`src/rtl/washing_machine_ctrl_if.sv`:
```
// Signal bundle between the wash-cycle controller and the appliance it drives:
// operator/sensor inputs toward the controller, valve/motor/status outputs back.
interface washing_machine_ctrl_if #(
  parameter int RC_W = 2
);
  logic            power;
  logic            door;
  logic            start;
  logic [1:0]      mode;
  logic [RC_W-1:0] rinse_count;
  logic            level_full;
  logic [1:0]      water;
  logic [1:0]      motor;
  logic [3:0]      state;
  logic            door_lock;
  logic            paused;
  logic            done;
  logic            fault;

  // start is a single-cycle request with no ready back: it is taken only while state
  // reads IDLE and door is 0; acceptance shows as state reading WASH_FILL one cycle later.
  modport master (
    output power, door, start, mode, rinse_count, level_full,
    input  water, motor, state, door_lock, paused, done, fault
  );

  modport slave (
    input  power, door, start, mode, rinse_count, level_full,
    output water, motor, state, door_lock, paused, done, fault
  );
endinterface

```
`src/rtl/washing_machine_ctrl.sv`:
```
// Programmable wash-cycle controller: timed fill/agitate/spin phases, N rinses,
// door pause/resume with spin lock, and a fill-timeout fault. All outputs registered.
module washing_machine_ctrl #(
  parameter int TIMER_W       = 16,
  parameter int AGITATE_TICKS = 100,
  parameter int SPIN_TICKS    = 50,
  parameter int FILL_TIMEOUT  = 200,
  parameter int RC_W          = 2
) (
  input  logic                  clkorig,
  input  logic                  rst,
  washing_machine_ctrl_if.slave bus
);

  typedef enum logic [3:0] {
    ST_OFF           = 4'd0,
    ST_IDLE          = 4'd1,
    ST_WASH_FILL     = 4'd2,
    ST_WASH_AGITATE  = 4'd3,
    ST_WASH_SPIN     = 4'd4,
    ST_RINSE_FILL    = 4'd5,
    ST_RINSE_AGITATE = 4'd6,
    ST_RINSE_SPIN    = 4'd7,
    ST_PAUSE         = 4'd8,
    ST_DONE          = 4'd9,
    ST_FAULT         = 4'd10
  } state_e;

  // A phase ends on the cycle its timer shows TICKS-1, so it occupies exactly TICKS cycles.
  localparam logic [TIMER_W-1:0] AGITATE_LAST = TIMER_W'(AGITATE_TICKS - 1);
  localparam logic [TIMER_W-1:0] SPIN_LAST    = TIMER_W'(SPIN_TICKS - 1);
  localparam logic [TIMER_W-1:0] FILL_LAST    = TIMER_W'(FILL_TIMEOUT - 1);

  state_e             state_q, state_d;
  state_e             saved_q, saved_d;
  logic [TIMER_W-1:0] timer_q, timer_d;
  logic [RC_W-1:0]    rinse_q, rinse_d;
  logic [RC_W-1:0]    count_q, count_d;
  logic [RC_W-1:0]    rinse_inc;
  logic [1:0]         mode_q, mode_d;
  logic [1:0]         water_q, water_d;
  logic [1:0]         motor_q, motor_d;
  logic               lock_q, lock_d;
  logic               paused_q, paused_d;
  logic               done_q, done_d;
  logic               fault_q, fault_d;

  function automatic logic can_pause(input state_e s);
    logic r;
    r = (s == ST_WASH_FILL) || (s == ST_WASH_AGITATE) ||
        (s == ST_RINSE_FILL) || (s == ST_RINSE_AGITATE);
    return r;
  endfunction

  function automatic logic [1:0] wash_water(input logic [1:0] m);
    logic [1:0] w;
    case (m)
      2'd0:    w = 2'b11;
      2'd1:    w = 2'b10;
      default: w = 2'b01;
    endcase
    return w;
  endfunction

  assign rinse_inc = rinse_q + 1'b1;

  always_comb begin
    state_d = state_q;
    saved_d = saved_q;
    timer_d = timer_q;
    rinse_d = rinse_q;
    count_d = count_q;
    mode_d  = mode_q;
    if (!bus.power) begin
      state_d = ST_OFF;
      saved_d = ST_OFF;
      timer_d = '0;
      rinse_d = '0;
    end else if (state_q == ST_FAULT) begin
      state_d = ST_FAULT;
    end else if (bus.door && can_pause(state_q)) begin
      // Timer is frozen here; on resume the phase continues from the same count.
      state_d = ST_PAUSE;
      saved_d = state_q;
    end else begin
      case (state_q)
        ST_OFF: state_d = ST_IDLE;
        ST_IDLE: begin
          if (bus.start && !bus.door) begin
            state_d = ST_WASH_FILL;
            mode_d  = bus.mode;
            count_d = bus.rinse_count;
            rinse_d = '0;
            timer_d = '0;
          end
        end
        ST_WASH_FILL, ST_RINSE_FILL: begin
          if (bus.level_full) begin
            if (state_q == ST_WASH_FILL) state_d = ST_WASH_AGITATE;
            else                         state_d = ST_RINSE_AGITATE;
            timer_d = '0;
          end else if (timer_q == FILL_LAST) begin
            state_d = ST_FAULT;
            timer_d = '0;
          end else begin
            timer_d = timer_q + 1'b1;
          end
        end
        ST_WASH_AGITATE, ST_RINSE_AGITATE: begin
          if (timer_q == AGITATE_LAST) begin
            if (state_q == ST_WASH_AGITATE) state_d = ST_WASH_SPIN;
            else                            state_d = ST_RINSE_SPIN;
            timer_d = '0;
          end else begin
            timer_d = timer_q + 1'b1;
          end
        end
        ST_WASH_SPIN: begin
          if (timer_q == SPIN_LAST) begin
            if (count_q == '0) state_d = ST_DONE;
            else               state_d = ST_RINSE_FILL;
            timer_d = '0;
          end else begin
            timer_d = timer_q + 1'b1;
          end
        end
        ST_RINSE_SPIN: begin
          if (timer_q == SPIN_LAST) begin
            rinse_d = rinse_inc;
            if (rinse_inc == count_q) state_d = ST_DONE;
            else                      state_d = ST_RINSE_FILL;
            timer_d = '0;
          end else begin
            timer_d = timer_q + 1'b1;
          end
        end
        ST_PAUSE: begin
          if (!bus.door) state_d = saved_q;
        end
        ST_DONE: begin
          state_d = ST_IDLE;
          rinse_d = '0;
        end
        default: state_d = ST_OFF;
      endcase
    end
  end

  // Outputs are decoded from the next state so they change on the same edge as state.
  always_comb begin
    water_d  = 2'b00;
    motor_d  = 2'b00;
    lock_d   = 1'b0;
    paused_d = 1'b0;
    done_d   = 1'b0;
    fault_d  = 1'b0;
    case (state_d)
      ST_WASH_FILL:     water_d = wash_water(mode_d);
      ST_WASH_AGITATE: begin
        water_d = wash_water(mode_d);
        motor_d = 2'b01;
      end
      ST_WASH_SPIN: begin
        motor_d = 2'b10;
        lock_d  = 1'b1;
      end
      ST_RINSE_FILL:    water_d = 2'b01;
      ST_RINSE_AGITATE: begin
        water_d = 2'b01;
        motor_d = 2'b01;
      end
      ST_RINSE_SPIN: begin
        motor_d = 2'b10;
        lock_d  = 1'b1;
      end
      ST_PAUSE:         paused_d = 1'b1;
      ST_DONE:          done_d   = 1'b1;
      ST_FAULT:         fault_d  = 1'b1;
      default:          ;
    endcase
  end

  always_ff @(posedge clkorig) begin
    if (rst) begin
      state_q  <= ST_OFF;
      saved_q  <= ST_OFF;
      timer_q  <= '0;
      rinse_q  <= '0;
      count_q  <= '0;
      mode_q   <= 2'b00;
      water_q  <= 2'b00;
      motor_q  <= 2'b00;
      lock_q   <= 1'b0;
      paused_q <= 1'b0;
      done_q   <= 1'b0;
      fault_q  <= 1'b0;
    end else begin
      state_q  <= state_d;
      saved_q  <= saved_d;
      timer_q  <= timer_d;
      rinse_q  <= rinse_d;
      count_q  <= count_d;
      mode_q   <= mode_d;
      water_q  <= water_d;
      motor_q  <= motor_d;
      lock_q   <= lock_d;
      paused_q <= paused_d;
      done_q   <= done_d;
      fault_q  <= fault_d;
    end
  end

  assign bus.state     = state_q;
  assign bus.water     = water_q;
  assign bus.motor     = motor_q;
  assign bus.door_lock = lock_q;
  assign bus.paused    = paused_q;
  assign bus.done      = done_q;
  assign bus.fault     = fault_q;

endmodule

```
`src/flat_wrapper.sv`:
```
// flat-port wrapper written by rule: the top's interface ports become plain ports
module washing_machine_ctrl_flat 
#(
  parameter int TIMER_W       = 16,
  parameter int AGITATE_TICKS = 100,
  parameter int SPIN_TICKS    = 50,
  parameter int FILL_TIMEOUT  = 200,
  parameter int RC_W          = 2
)
  (clkorig, rst, bus_power, bus_door, bus_start, bus_mode, bus_rinse_count, bus_level_full, bus_water, bus_motor, bus_state, bus_door_lock, bus_paused, bus_done, bus_fault);
  washing_machine_ctrl_if #(.RC_W(RC_W)) bus_i ();
  input  logic clkorig;
  input  logic rst;
  input wire logic [$bits(bus_i.power)-1:0] bus_power;
  input wire logic [$bits(bus_i.door)-1:0] bus_door;
  input wire logic [$bits(bus_i.start)-1:0] bus_start;
  input wire logic [$bits(bus_i.mode)-1:0] bus_mode;
  input wire logic [$bits(bus_i.rinse_count)-1:0] bus_rinse_count;
  input wire logic [$bits(bus_i.level_full)-1:0] bus_level_full;
  output wire logic [$bits(bus_i.water)-1:0] bus_water;
  output wire logic [$bits(bus_i.motor)-1:0] bus_motor;
  output wire logic [$bits(bus_i.state)-1:0] bus_state;
  output wire logic [$bits(bus_i.door_lock)-1:0] bus_door_lock;
  output wire logic [$bits(bus_i.paused)-1:0] bus_paused;
  output wire logic [$bits(bus_i.done)-1:0] bus_done;
  output wire logic [$bits(bus_i.fault)-1:0] bus_fault;
  assign bus_i.power = bus_power;
  assign bus_i.door = bus_door;
  assign bus_i.start = bus_start;
  assign bus_i.mode = bus_mode;
  assign bus_i.rinse_count = bus_rinse_count;
  assign bus_i.level_full = bus_level_full;
  assign bus_water = bus_i.water;
  assign bus_motor = bus_i.motor;
  assign bus_state = bus_i.state;
  assign bus_door_lock = bus_i.door_lock;
  assign bus_paused = bus_i.paused;
  assign bus_done = bus_i.done;
  assign bus_fault = bus_i.fault;
  washing_machine_ctrl #(.TIMER_W(TIMER_W), .AGITATE_TICKS(AGITATE_TICKS), .SPIN_TICKS(SPIN_TICKS), .FILL_TIMEOUT(FILL_TIMEOUT), .RC_W(RC_W)) u_core (.clkorig(clkorig), .rst(rst), .bus(bus_i));
endmodule
```
`config.mk`:
```
export PLATFORM = ihp-sg13g2
export DESIGN_NAME = washing_machine_ctrl_flat
export DESIGN_NICKNAME = d
export VERILOG_FILES = /design/src/rtl/washing_machine_ctrl_if.sv /design/src/rtl/washing_machine_ctrl.sv /design/src/flat_wrapper.sv
export SDC_FILE = /design/constraint.sdc
export NUM_CORES = 1
export LEC_CHECK = 0
export ABC_AREA = 1
export BUFFER_PORTS_ARGS = -buffer_cell sg13g2_buf_2
export CAP_MARGIN = 20
export CORE_UTILIZATION = 41
export CTS_BUF_LIST = sg13g2_buf_8
export CTS_CLUSTER_SIZE = 7
export DETAILED_ROUTE_END_ITERATION = 8
export GPL_TIMING_DRIVEN = 0
export PLACE_DENSITY = 0.63
export SLEW_MARGIN = 40
export SYNTH_ARGS = -nofsm -noshare
export SYNTH_HDL_FRONTEND = slang
export SYNTH_SLANG_ARGS = --single-unit
```
`constraint.sdc`:
```
create_clock -name clkorig -period 1.98 [get_ports clkorig]
set_clock_uncertainty 0.15 [all_clocks]
set_input_delay 0.297 -clock clkorig [delete_from_list [all_inputs] [get_ports clkorig]]
set_output_delay 0.297 -clock clkorig [all_outputs]
set_load 0.005 [all_outputs]
```
# Yosys cells after proc, flatten, opt, wreduce, memory -nomap -nowiden
# Cells that the tools add are included.
# totals
out_inout_bits	12
register_bits	38
inputBits	10
# classes
muxes	36
reduce_logical	24
addsub	2
bitwise	3
eq_ne	26
# op_table
op	n
$mux W16	5
$pmux W16 S4	1
$mux W4	12
$eq A4 B3 Y1 const B	8
$pmux W4 S7	1
$eq A4 B4 Y1 const B	6
$reduce_or A2 Y1	9
$add A16 B1 Y16 const B	1
$eq A16 B6 Y1 const B	1
$eq A16 B7 Y1 const B	1
$eq A16 B8 Y1 const B	1
$eq A4 B2 Y1 const B	4
$mux W2	8
$pmux W2 S2	3
$reduce_and A5 Y1	2
$pmux W2 S3	1
$eq A4 B1 Y1 const B	1
$logic_not A2 Y1	2
$logic_not A4 Y1	1
$mux W1	4
$ne A2 B1 Y1 const B	2
$reduce_and A4 Y1	1
$reduce_bool A4 Y1	1
$logic_or A1 B1 Y1	3
9 further kinds	12

# Logic depth before layout (Yosys ltp)
# Gate-level depths: netlist of run 1.
# depth
depth_word	11
mapped_depth	14
mapped_depth_nobuf	14

# Least setup slack after synthesis of run 1
# OpenSTA, ideal clock, no wires.
# synth_timing
path_type	flip-flop to flip-flop
from	register u_core.state_q[2] (netlist: u_core.bus.state[2])
to	register u_core.timer_q[15]
path_buffers	0
required_time_ns	1.711
arrival_time_ns	1.375
path_stages_with_launch	14
period_less_slack_ns	1.644
setup_slack_ns	0.336
path_cell_list	dfrbpq_1 > inv_4 > nand2_2 > nor2_2 > nor2_2 > nand2_2 > nand2_2 > nand4_1 > nor3_2 > nand3_1 > nor3_2 > nand2_2 > nand2_1 > nor2b_2
# synth_via
elab_chain_cells	7
word_cells_on_any_way	21
cone_classes	eq/ne: 9; mux: 1; bitwise: 2; reduce/logical: 9
# synth_lines
element	line	rtl
start, declared	washing_machine_ctrl.sv:34	state_e state_q, state_d;
start signal, assigned	washing_machine_ctrl.sv:198	state_q <= state_d;
$eq A4 B2 Y1	washing_machine_ctrl.sv:50, washing_machine_ctrl.sv:86	
$logic_or A1 B1 Y1 (2 in series)	washing_machine_ctrl.sv:50	r = (s == ST_WASH_FILL) || (s == ST_WASH_AGITATE) ||
$logic_or A1 B1 Y1	washing_machine_ctrl.sv:51	(s == ST_RINSE_FILL) || (s == ST_RINSE_AGITATE);
$logic_and A1 B1 Y1	washing_machine_ctrl.sv:81	end else if (bus.door && can_pause(state_q)) begin
$not A1 Y1 (no source line)	--	
$reduce_and A4 Y1 (no source line)	--	
end signal, assigned	washing_machine_ctrl.sv:200	timer_q <= timer_d;
end, declared	washing_machine_ctrl.sv:36	logic [TIMER_W-1:0] timer_q, timer_d;
# Parallel ways exist; a longest one is shown, timed or not.
# A chain may end at the register's enable or synchronous reset.

# Final worst setup path of run 1
# Ends and elaborated chain as after synthesis.

==> results of run 1 <==
[registers in the layout, summed over array words and instances (netlist names)]
register and cells:
u_core.bus.state 4, u_core.saved_q 4, u_core.timer_q 16, u_core.bus.door_lock 1
u_core.bus.paused 1, u_core.count_q 2, u_core.bus.fault 1, u_core.bus.motor 2
u_core.rinse_q 2, u_core.mode_q 2, u_core.bus.water 2, u_core.bus.done 1
[final timing paths]
check / start / endpoint / slack (ps) / cells past startpoint
setup / recovery: u_core.bus.state[2] / u_core.timer_q[15] / 110 / 15
hold / removal: u_core.saved_q[3] / u_core.saved_q[3] / 130 / 2
setup reg to reg: u_core.bus.state[2] / u_core.timer_q[15] / 110 / 15
hold reg to reg: u_core.saved_q[3] / u_core.saved_q[3] / 130 / 2
[cell type report]
class                           instances  area, um2
Sequential cell                        38       1870
Inverter                               52        296
Clock buffer                            9        212
Timing Repair Buffer                   29        263
Buffer                                  2       14.5
Tie cell                               38        276
Multi-Input combinational cell        214       1900
Fill cell                             557       4500
Clock inverter                          2       10.9
[power by group through the flow]
stage | sequential, uW | combinational [uW] | clock, uW
final | 1050 | 61.2 | 536
after global routing | 1050 | 70.5 | 589
after CTS | 1050 | 60.1 | 553
after detailed placement | 1060 | 59.8 | 0
after global placement | 1060 | 59.8 | 0
after floorplan | 1060 | 40.4 | 0
[routing by layer]
metal / part of all wire, % / vias to the layer above / routed length (um)
Metal1: - / 1129 / -
Metal2: 53 / 852 / 3670
Metal5: 0 / - / 0
Metal3: 46 / 22 / 3190
Metal4: 1.3 / 0 / 93
[cell families after synthesis]
family	count (synthesis)
AOI/OAI and AO/OA	45
other	1
buffers and inverters	54
and+or+nand+nor	166
DFF	38
xor gates and xnor gates	3
[through the flow]
| stage | worst slack (ps) | instance area, um2 | hold slack [ps] | util [%] |
|---|---|---|---|---|
| floorplan | 336 | 4330 | 108 | - |
| global placement | 10.6 | 4510 | 126 | 48.3 |
| detailed placement | -158 | 4520 | 127 | 48.4 |
| CTS | 5.79 | 4760 | 135 | 51.0 |
| global route | -23.1 | 4840 | 148 | 51.8 |
| finish | 110 | 4840 | 132 | 51.8 |
[critical path: stages (launching register included)]
cell and delay [ps]:
dfrbpq_2 250, inv_4 50, nand2_2 40, nor2_1 50
nor2_2 90, nand2_2 70, nand2_2 50, buf_4 120
nand4_1 110, buf_2 110, nor3_2 120, nand3_1 160
nor3_2 180, nand2_2 70, nand2_1 40, nor2b_2 90
[cell usage after synthesis (all sizes together) (2+ instances only)]
library cell / count / area share (%)
nand2: 59 / 11
inv: 52 / 7.3
nor2: 48 / 9.0
dfrbpq: 38 / 46
a21oi: 23 / 5.1
nor3: 22 / 5.4
o21ai: 15 / 3.3
nand3: 14 / 3.1
nor2b: 10 / 2.3
a21o: 5 / 1.6
nor4: 5 / 1.3
nand2b: 3 / 0.67
and3: 2 / 0.63
buf: 2 / 0.36
nand4: 2 / 0.54
xor2: 2 / 0.71
[what timing repair did]
item	CTS	global route
setup buffers	2	6
gates cloned	0	0
pin swaps	1	5
setup endpoints to repair	6	15
gates resized for setup	2	6
==> flow_metrics.py, run 1 <==
metrics = {
    "synth": {
        "ys_ff_latch": 38,
        "synth_compound_gate_area_share_pct": 10.7,
        "netlist_instances": 307,
        "sequential_cell_area_fraction_in_the_yosys_report_pct": 45.8,
        "yosys_warnings": 1,
        "fraction_of_synthesized_area_in_multiplexers_pct": 0,
        "synthFlopType": "dfrbpq_1",
        "mean_post_synth_cell_area_um2": 13.2,
        "xor_and_xnor_fraction_of_the_mapped_netlist_area_pct": 1.07,
        "ys_types": 27,
        "simple_gate_area_share_of_the_yosys_netlist_pct": 34.6,
        "syn-cell-area_um2": 4060,
        "synth_comb_area_leader": "simple AND/OR/NAND/NOR gates",
    },
    "finish": {
        "post_route_cells_drive_above_1_share_pct": 15.1,
        "layout.cells.non_filler": 384,
        "mostFrequentLayoutCells": "inv_1 (51), nand2_1 (51), nor2_1 (43)",
        "areaGrowthSynthToFinish_pct": 19.2,
        "final_nets": 394,
        "num_antenna_cells": 0,
    },
    "global_routing": {
        "use_metal3_pct": 9.51,
        "combined_global_route_utilization_of_all_metal_layers_pct": 5.59,
        "grt_pass1_wl_um": 11200,
        "grt.metal4_usage_pct": 0,
        "grtUsagemetal2_pct": 13.3,
        "grt.busiest_layer": "Metal2",
        "overflow": 0,
        "largest_net_degree_at_the_start_of_global_routing": 9,
        "grt_antenna_before_repair": 0,
        "number_of_global_route_vias_before_repair": 2031,
    },
    "floorplanning": {
        "floorplan.die.height_um": 135,
        "core_area_um2": 9340,
        "design.die.area_um2": 18100,
        "n_tap_cell": 0,
        "ios": 22,
        "cell_row_count": 25,
        "die_w_um": 135,
        "floorplan.initialDensity_pct": 43.5,
    },
    "route": {
        "first_iter_violations": 85,
        "wl_per_cell_um": 18.1,
        "via_per_inst": 5.22,
        "drt_first_pass_iters": 4,
        "route.vias.total": 2003,
        "finalWirelength_um": 6950,
        "antenna_violating_nets_post_route": 0,
        "drc_errors": 0,
    },
    "cts": {
        "cts_h_tree_lvls": 3,
        "clock_tree.buffer_depth": 2,
        "cts-root-buf": "buf_8",
        "postCtsHoldBufs": 0,
        "cts_tree": "built",
        "clock_sink_count": 38,
        "worst_skew_pair_later_pin_latency_ps": 170,
        "cts.reportedPaths.clkPinSlew_ps": 30,
        "cts_inserted_buffers": 9,
    },
    "placed_design": {
        "place_congestion": 0.467,
        "place.detailed.instances": 365,
        "place.port_buffers": 20,
        "post-dp-hpwl_um": 5550,
    },
    "power": {
        "power.leakage_uw": 0.299,
        "power.switching_fraction_pct": 14.9,
        "power.share.sequential_pct": 63.7,
        "clockPowerShare_pct": 32.5,
        "ir_worst_vdd_mv": 3.59,
        "total_power_uw": 1650,
        "power_density_nw_per_um2": 340,
        "int_pwr_uw": 1400,
        "total_switching_power_uw": 246,
        "comb_power_share_pct": 3.7,
    },
    "sta": {
        "timing_hold_violations_final": 0,
        "final.min_clock_period_ps": 1870,
        "setup_viol": 0,
        "max_slew_margin_pct": 87.5,
        "grt_setup_unrepaired": "true",
        "slew_viol_final": 0,
        "setup-tns-final_ps": 0,
        "worstMarginPinSlew_ps": 314,
        "pins_over_their_fanout_limit": 0,
        "min_period_over_period_pct": 94.5,
        "clock.fmax_mhz": 535,
    },
    "setup_path": {
        "critical_path_arrival_ps": 1770,
        "cp-end-kind": "flop",
        "startpoint_type": "flop",
        "timing.critical_path.fanout_max": 8,
        "timing_worst_setup_path_type": "flop to flop",
        "timing.critical_path.required_ps": 1880,
    },
    "status": {
        "status": "complete, no violations",
    },
    "min_path": {
        "min_path_type": "flop to flop",
    },
    "job": {
        "drv_cap": 0,
    },
}
(Power assumes the default switching activity.)
==> inputs of run 2 (changes only) <==
--- a/config.mk
+++ b/config.mk
@@ -8,13 +8,13 @@
 export ABC_AREA = 1
 export BUFFER_PORTS_ARGS = -buffer_cell sg13g2_buf_2
 export CAP_MARGIN = 20
-export CORE_UTILIZATION = 41
+export CORE_UTILIZATION = 25
 export CTS_BUF_LIST = sg13g2_buf_8
 export CTS_CLUSTER_SIZE = 7
 export DETAILED_ROUTE_END_ITERATION = 8
 export GPL_TIMING_DRIVEN = 0
-export PLACE_DENSITY = 0.63
-export SLEW_MARGIN = 40
+export PLACE_DENSITY = 0.44
+export SLEW_MARGIN = 5
 export SYNTH_ARGS = -nofsm -noshare
 export SYNTH_HDL_FRONTEND = slang
 export SYNTH_SLANG_ARGS = --single-unit
==> run 2 against run 1 <==
Non-clock buffer count up 13. First-iteration DRC count increased by 1.2%. Worst hold slack improved by 2.3 ps. Via count up 4.0%. Utilization is 21 points lower. Sequential share of layout area down 0.82 points. Total power is 0.64% higher. Routed wire length increased by 12%. Final cell count up 3.4%. Critical path type unchanged. Critical endpoint unchanged. Largest cell class unchanged.
==> flow_metrics.py, run 2 (synthesized netlist as in run 1, its figures left out) <==
metrics = {
    "finish": {
        "final_design_area_no_fill_um2": 4950,
        "final_nets": 407,
        "final_core_util_pct": 31.2,
        "post_route_cells_drive_above_1_share_pct": 15.1,
        "largest_register": "u_core.timer_q",
        "areaGrowthSynthToFinish_pct": 21.7,
        "mostFrequentLayoutCells": "inv_1 (50), nand2_1 (50), nor2_1 (42)",
        "number_of_flip_flops_under_the_largest_register_name": 16,
        "num_antenna_cells": 0,
    },
    "placed_design": {
        "pre_cts_ws_ps": -175,
        "post-dp-hpwl_um": 6070,
        "place_congestion": 0.452,
        "place.port_buffers": 20,
        "placement.cell_area_um2": 4520,
    },
    "global_routing": {
        "number_of_global_route_vias_before_repair": 2111,
        "largest_net_degree_at_the_start_of_global_routing": 9,
        "grt_pass1_wl_um": 12200,
        "overflow": 0,
        "combined_global_route_utilization_of_all_metal_layers_pct": 4.18,
        "grt_antenna_before_repair": 0,
    },
    "cts": {
        "cts_inserted_buffers": 9,
        "postCtsHoldBufs": 0,
        "cts_tree": "built",
        "clock_tree.buffer_depth": 2,
        "clock_sink_count": 38,
        "cts-root-buf": "buf_8",
        "cts_h_tree_lvls": 3,
        "worst_skew_pair_later_pin_latency_ps": 180,
        "cts.reportedPaths.clkPinSlew_ps": 30,
    },
    "power": {
        "power_density_nw_per_um2": 335,
        "ir_worst_vdd_mv": 2.90,
        "power.leakage_uw": 0.687,
        "total_power_uw": 1660,
    },
    "setup_path": {
        "timing.critical_path.fanout_max": 4,
        "cp_slowest_cell": "dfrbpq_1",
        "startpoint_type": "flop",
        "path_cells": "nand2_2 > nor2_2 > nand3b_1 > nor2_1 > nand4_1 > buf_2 > nor3_2 > nand3_1 > nor3_2 > nand2_2 > nand2_1 > nor2b_2",
        "reg2reg_slack_ps": 150,
        "critical_path_arrival_ps": 1730,
        "r2r-end": "u_core.timer_q[15]",
        "cp-end-kind": "flop",
        "peak_per_stage_delay_on_the_critical_path_ps": 200,
        "rr_worst_depth": 12,
        "timing_worst_setup_path_type": "flop to flop",
        "critical_r2r_launch": "u_core.timer_q[0]",
        "timing.critical_path.required_ps": 1890,
    },
    "status": {
        "status": "complete, no violations",
    },
    "min_path": {
        "min-delay-start": "u_core.saved_q[3]",
        "min_path_type": "flop to flop",
        "hold_path_end": "u_core.saved_q[3]",
        "timing.hold.worst_path_depth": 2,
    },
    "sta": {
        "worstMarginPinSlew_ps": 377,
        "grt_setup_unrepaired": "false",
        "timing_hold_violations_final": 0,
        "setup-tns-final_ps": 0,
        "max_slew_margin_pct": 85.0,
        "setup_viol": 0,
        "pins_over_their_fanout_limit": 0,
        "clock.fmax_mhz": 548,
        "final.min_clock_period_ps": 1830,
        "slew_viol_final": 0,
        "min_period_over_period_pct": 92.2,
        "setup_ws_ps": 154,
    },
    "route": {
        "first_iter_violations": 86,
        "finalWirelength_um": 7780,
        "drc_errors": 0,
        "drt_first_pass_iters": 4,
        "antenna_violating_nets_post_route": 0,
        "route.vias.total": 2084,
        "wl_per_cell_um": 19.6,
        "via_per_inst": 5.25,
    },
    "floorplanning": {
        "floorplan.initialDensity_pct": 25.6,
        "n_tap_cell": 0,
        "design.die.area_um2": 26400,
        "die_w_um": 163,
        "core_area_um2": 15900,
        "cell_row_count": 33,
        "ios": 22,
        "floorplan.die.height_um": 163,
    },
    "job": {
        "drv_cap": 0,
    },
}
==> run 2: timing repair <==
| item | in CTS | in global routing |
|---|---|---|
| hold endpoints to repair | 0 | 0 |
| gates resized for setup | 3 | 9 |
| setup endpoints to repair | 12 | 17 |
| setup buffers | 2 | 19 |
| pin swaps | 1 | 11 |
==> run 2: area by class of cell <==
| class | count | area, um2 |
|---|---|---|
| multi-input combinational | 214 | 1910 |
| clock inverter | 2 | 10.9 |
| inverter | 52 | 298 |
| sequential | 38 | 1870 |
| tie | 38 | 276 |
| timing repair buffer | 42 | 359 |
| buffer | 2 | 14.5 |
| clock buffer | 9 | 212 |
| fill | 1132 | 10900 |
==> run 2: power by group <==
group / switching, uW / internal [uW] / total [uW]
Sequential: 2.41 / 1050 / 1050
Combinational: 45.4 / 19.1 / 64.6
Clock: 208 / 336 / 544
==> run 2: per-stage QoR <==
step / hold WS, ps / std cells
2_1_floorplan: 108 / 344
5_1_grt: 149 / 397
4_1_cts: 134 / 378
3_5_place_dp: 125 / 365
6_report: 134 / 397
3_3_place_gp: 129 / 364
==> run 2: how the worst max path moves through the flow <==
stage,startpoint,end,slack [ps],cells past startpoint
after floorplan,u_core.bus.state[2],u_core.timer_q[15],340,13
after global placement,rst,u_core.timer_q[13],-70,6
after detailed placement,u_core.bus.state[2],u_core.timer_q[15],-180,14
after CTS,u_core.bus.state[1],u_core.timer_q[15],-20,15
after global routing,u_core.bus.state[3],u_core.timer_q[15],2,15
final,u_core.timer_q[0],u_core.timer_q[15],150,12
==> run 2: worst max-delay path, delay by kind of cell (launching register included) <==
family                 cells  cell delay, ps
buffers and inverters      1             110
DFF                        1             200
and+or+nand+nor           11            1240
==> run 2: routing by layer <==
layer	wire length (um)	GRT usage, %	vias to the layer above
Metal5	0	0	-
Metal4	88	0	0
Metal3	3510	7.09	23
Metal2	4180	9.90	908
Metal1	-	-	1153
==> inputs of run 3 (changes only) <==
--- a/config.mk
+++ b/config.mk
@@ -13,7 +13,7 @@
 export CTS_CLUSTER_SIZE = 7
 export DETAILED_ROUTE_END_ITERATION = 8
 export GPL_TIMING_DRIVEN = 0
-export PLACE_DENSITY = 0.44
+export PLACE_DENSITY = 0.52
 export SLEW_MARGIN = 5
 export SYNTH_ARGS = -nofsm -noshare
 export SYNTH_HDL_FRONTEND = slang
==> run 3 against run 2 <==
Setup slack lost 20 ps. Non-clock buffer count shrank 2. Total power shrank 0.50%. Register-to-register slack lost 20 ps. Worst hold slack gained 2.4 ps. Maximum frequency shrank 1.1%. Sequential power is essentially flat. Largest power group unchanged.
==> flow_metrics.py, run 3 (synthesized netlist as in run 1, its figures left out) <==
metrics = {
    "route": {
        "first_iter_violations": 115,
        "route.vias.total": 2079,
        "drc_errors": 0,
        "antenna_violating_nets_post_route": 0,
        "wl_per_cell_um": 19.1,
        "drt_first_pass_iters": 4,
        "metal3_length_um": 3500,
        "metal4_length_um": 134,
        "finalWirelength_um": 7540,
        "wirelength_metal2_um": 3910,
        "via_per_inst": 5.26,
    },
    "power": {
        "ir_worst_vdd_mv": 5.14,
        "power.share.sequential_pct": 63.6,
        "power.switching_fraction_pct": 14.9,
        "power.leakage_uw": 0.692,
        "int_pwr_uw": 1400,
        "clockPowerShare_pct": 32.5,
        "total_power_uw": 1650,
        "power_density_nw_per_um2": 336,
        "comb_power_share_pct": 3.9,
        "total_switching_power_uw": 247,
    },
    "placed_design": {
        "place.detailed.instances": 365,
        "place_congestion": 0.465,
        "post-dp-hpwl_um": 5860,
        "place.port_buffers": 20,
    },
    "job": {
        "drv_cap": 0,
    },
    "sta": {
        "pins_over_their_fanout_limit": 0,
        "clock.fmax_mhz": 542,
        "max_slew_margin_pct": 85.1,
        "final.min_clock_period_ps": 1850,
        "min_period_over_period_pct": 93.2,
        "timing_hold_violations_final": 0,
        "worstMarginPinSlew_ps": 374,
        "slew_viol_final": 0,
        "setup_viol": 0,
    },
    "cts": {
        "cts.reportedPaths.clkPinSlew_ps": 30,
        "clock_sink_count": 38,
        "cts_tree": "built",
        "worst_skew_pair_later_pin_latency_ps": 170,
        "cts_h_tree_lvls": 3,
        "clock_tree.buffer_depth": 2,
        "cts_inserted_buffers": 9,
        "cts-root-buf": "buf_8",
    },
    "floorplanning": {
        "die_w_um": 163,
        "core_area_um2": 15900,
        "floorplan.die.height_um": 163,
        "n_tap_cell": 0,
        "ios": 22,
        "floorplan.initialDensity_pct": 25.6,
        "design.die.area_um2": 26400,
        "cell_row_count": 33,
    },
    "finish": {
        "final_nets": 405,
        "areaGrowthSynthToFinish_pct": 21.0,
        "layout.cells.non_filler": 395,
        "largest_register": "u_core.timer_q",
        "post_route_cells_drive_above_1_share_pct": 14.7,
        "mostFrequentLayoutCells": "inv_1 (50), nand2_1 (50), nor2_1 (42)",
        "number_of_flip_flops_under_the_largest_register_name": 16,
        "num_antenna_cells": 0,
    },
    "global_routing": {
        "largest_net_degree_at_the_start_of_global_routing": 9,
        "grt_pass1_wl_um": 11800,
        "number_of_global_route_vias_before_repair": 2121,
        "overflow": 0,
        "combined_global_route_utilization_of_all_metal_layers_pct": 3.98,
        "grt_antenna_before_repair": 0,
    },
    "min_path": {
        "timing.hold.worst_path_depth": 2,
        "min_path_type": "flop to flop",
    },
    "setup_path": {
        "startpoint_type": "flop",
        "cp-end-kind": "flop",
        "critical_path_arrival_ps": 1750,
        "timing.critical_path.fanout_max": 8,
        "timing.critical_path.required_ps": 1880,
        "timing_worst_setup_path_type": "flop to flop",
        "rr_worst_depth": 14,
    },
    "status": {
        "status": "complete, no violations",
    },
}
-- run 3: changes by cell type in the layout (fill, tap and decap cells not counted) --
cell	previous run	this run
buf_2	21	20
buf_4	0	1
a21oi_1	22	23
a21oi_2	1	0
buf_8	10	9
buf_1	22	21
-- run 3: final timing paths --
path / from / endpoint / slack [ps]
min reg2reg: u_core.saved_q[3] / u_core.saved_q[3] / 140
max reg2reg: u_core.bus.state[3] / u_core.timer_q[15] / 130
max: u_core.bus.state[3] / u_core.timer_q[15] / 130
min: u_core.saved_q[3] / u_core.saved_q[3] / 140
-- run 3: power by group through the flow --
stage	Clock, uW	Sequential (uW)	Combinational [uW]
finish	536	1050	64.4
global route	591	1050	74.3
CTS	556	1050	61.4
detailed placement	0	1060	61.1
global placement	0	1060	60.6
floorplan	0	1060	40.4
-- run 3: worst max-delay path: stages, from the launching register on --
cell	delay, ps
dfrbpq_2	210
inv_4	50
nand2_2	50
nor2_1	80
nor2_2	100
nand2_2	80
nand2_2	60
buf_4	130
nand4_1	160
nor3_2	150
nand3_1	130
nor3_2	170
nand2_2	70
nand2_1	40
nor2b_2	90
-- run 3: through the flow --
stage                     TNS (ps)  instance area (um2)  hold slack [ps]  setup WS (ps)  util (%)
after floorplan                  0                 4330              108            336         -
after global placement       -47.2                 4510              128          -22.7      28.5
after detailed placement      -526                 4520              134           -122      28.5
after CTS                        0                 4760              142           21.5      30.0
after global routing         -99.1                 4920              155          -31.6      31.0
final                            0                 4920              137            134      31.0
-- run 3: final cells by class --
cell class | instances | area, um2
multi-input cells | 214 | 1900
repair buffers | 40 | 334
fillers | 1105 | 10900
clock buffers | 9 | 212
plain buffers | 2 | 14.5
inverters | 52 | 298
clock inverters | 2 | 10.9
flip-flops and latches | 38 | 1870
tie cells | 38 | 276
-- run 3: layer usage --
metal | GRT usage (%) | share of wire, %
Metal4 | 0 | 1.8
Metal5 | 0 | 0
Metal3 | 7.12 | 46
Metal2 | 8.97 | 52
-- run 3: repair_timing --
action / CTS / global route
hold buffers: 0 / 0
pin swaps: 2 / 7
setup buffers: 2 / 17
gates resized for setup: 2 / 8
endpoints found under the setup margin: 8 / 18
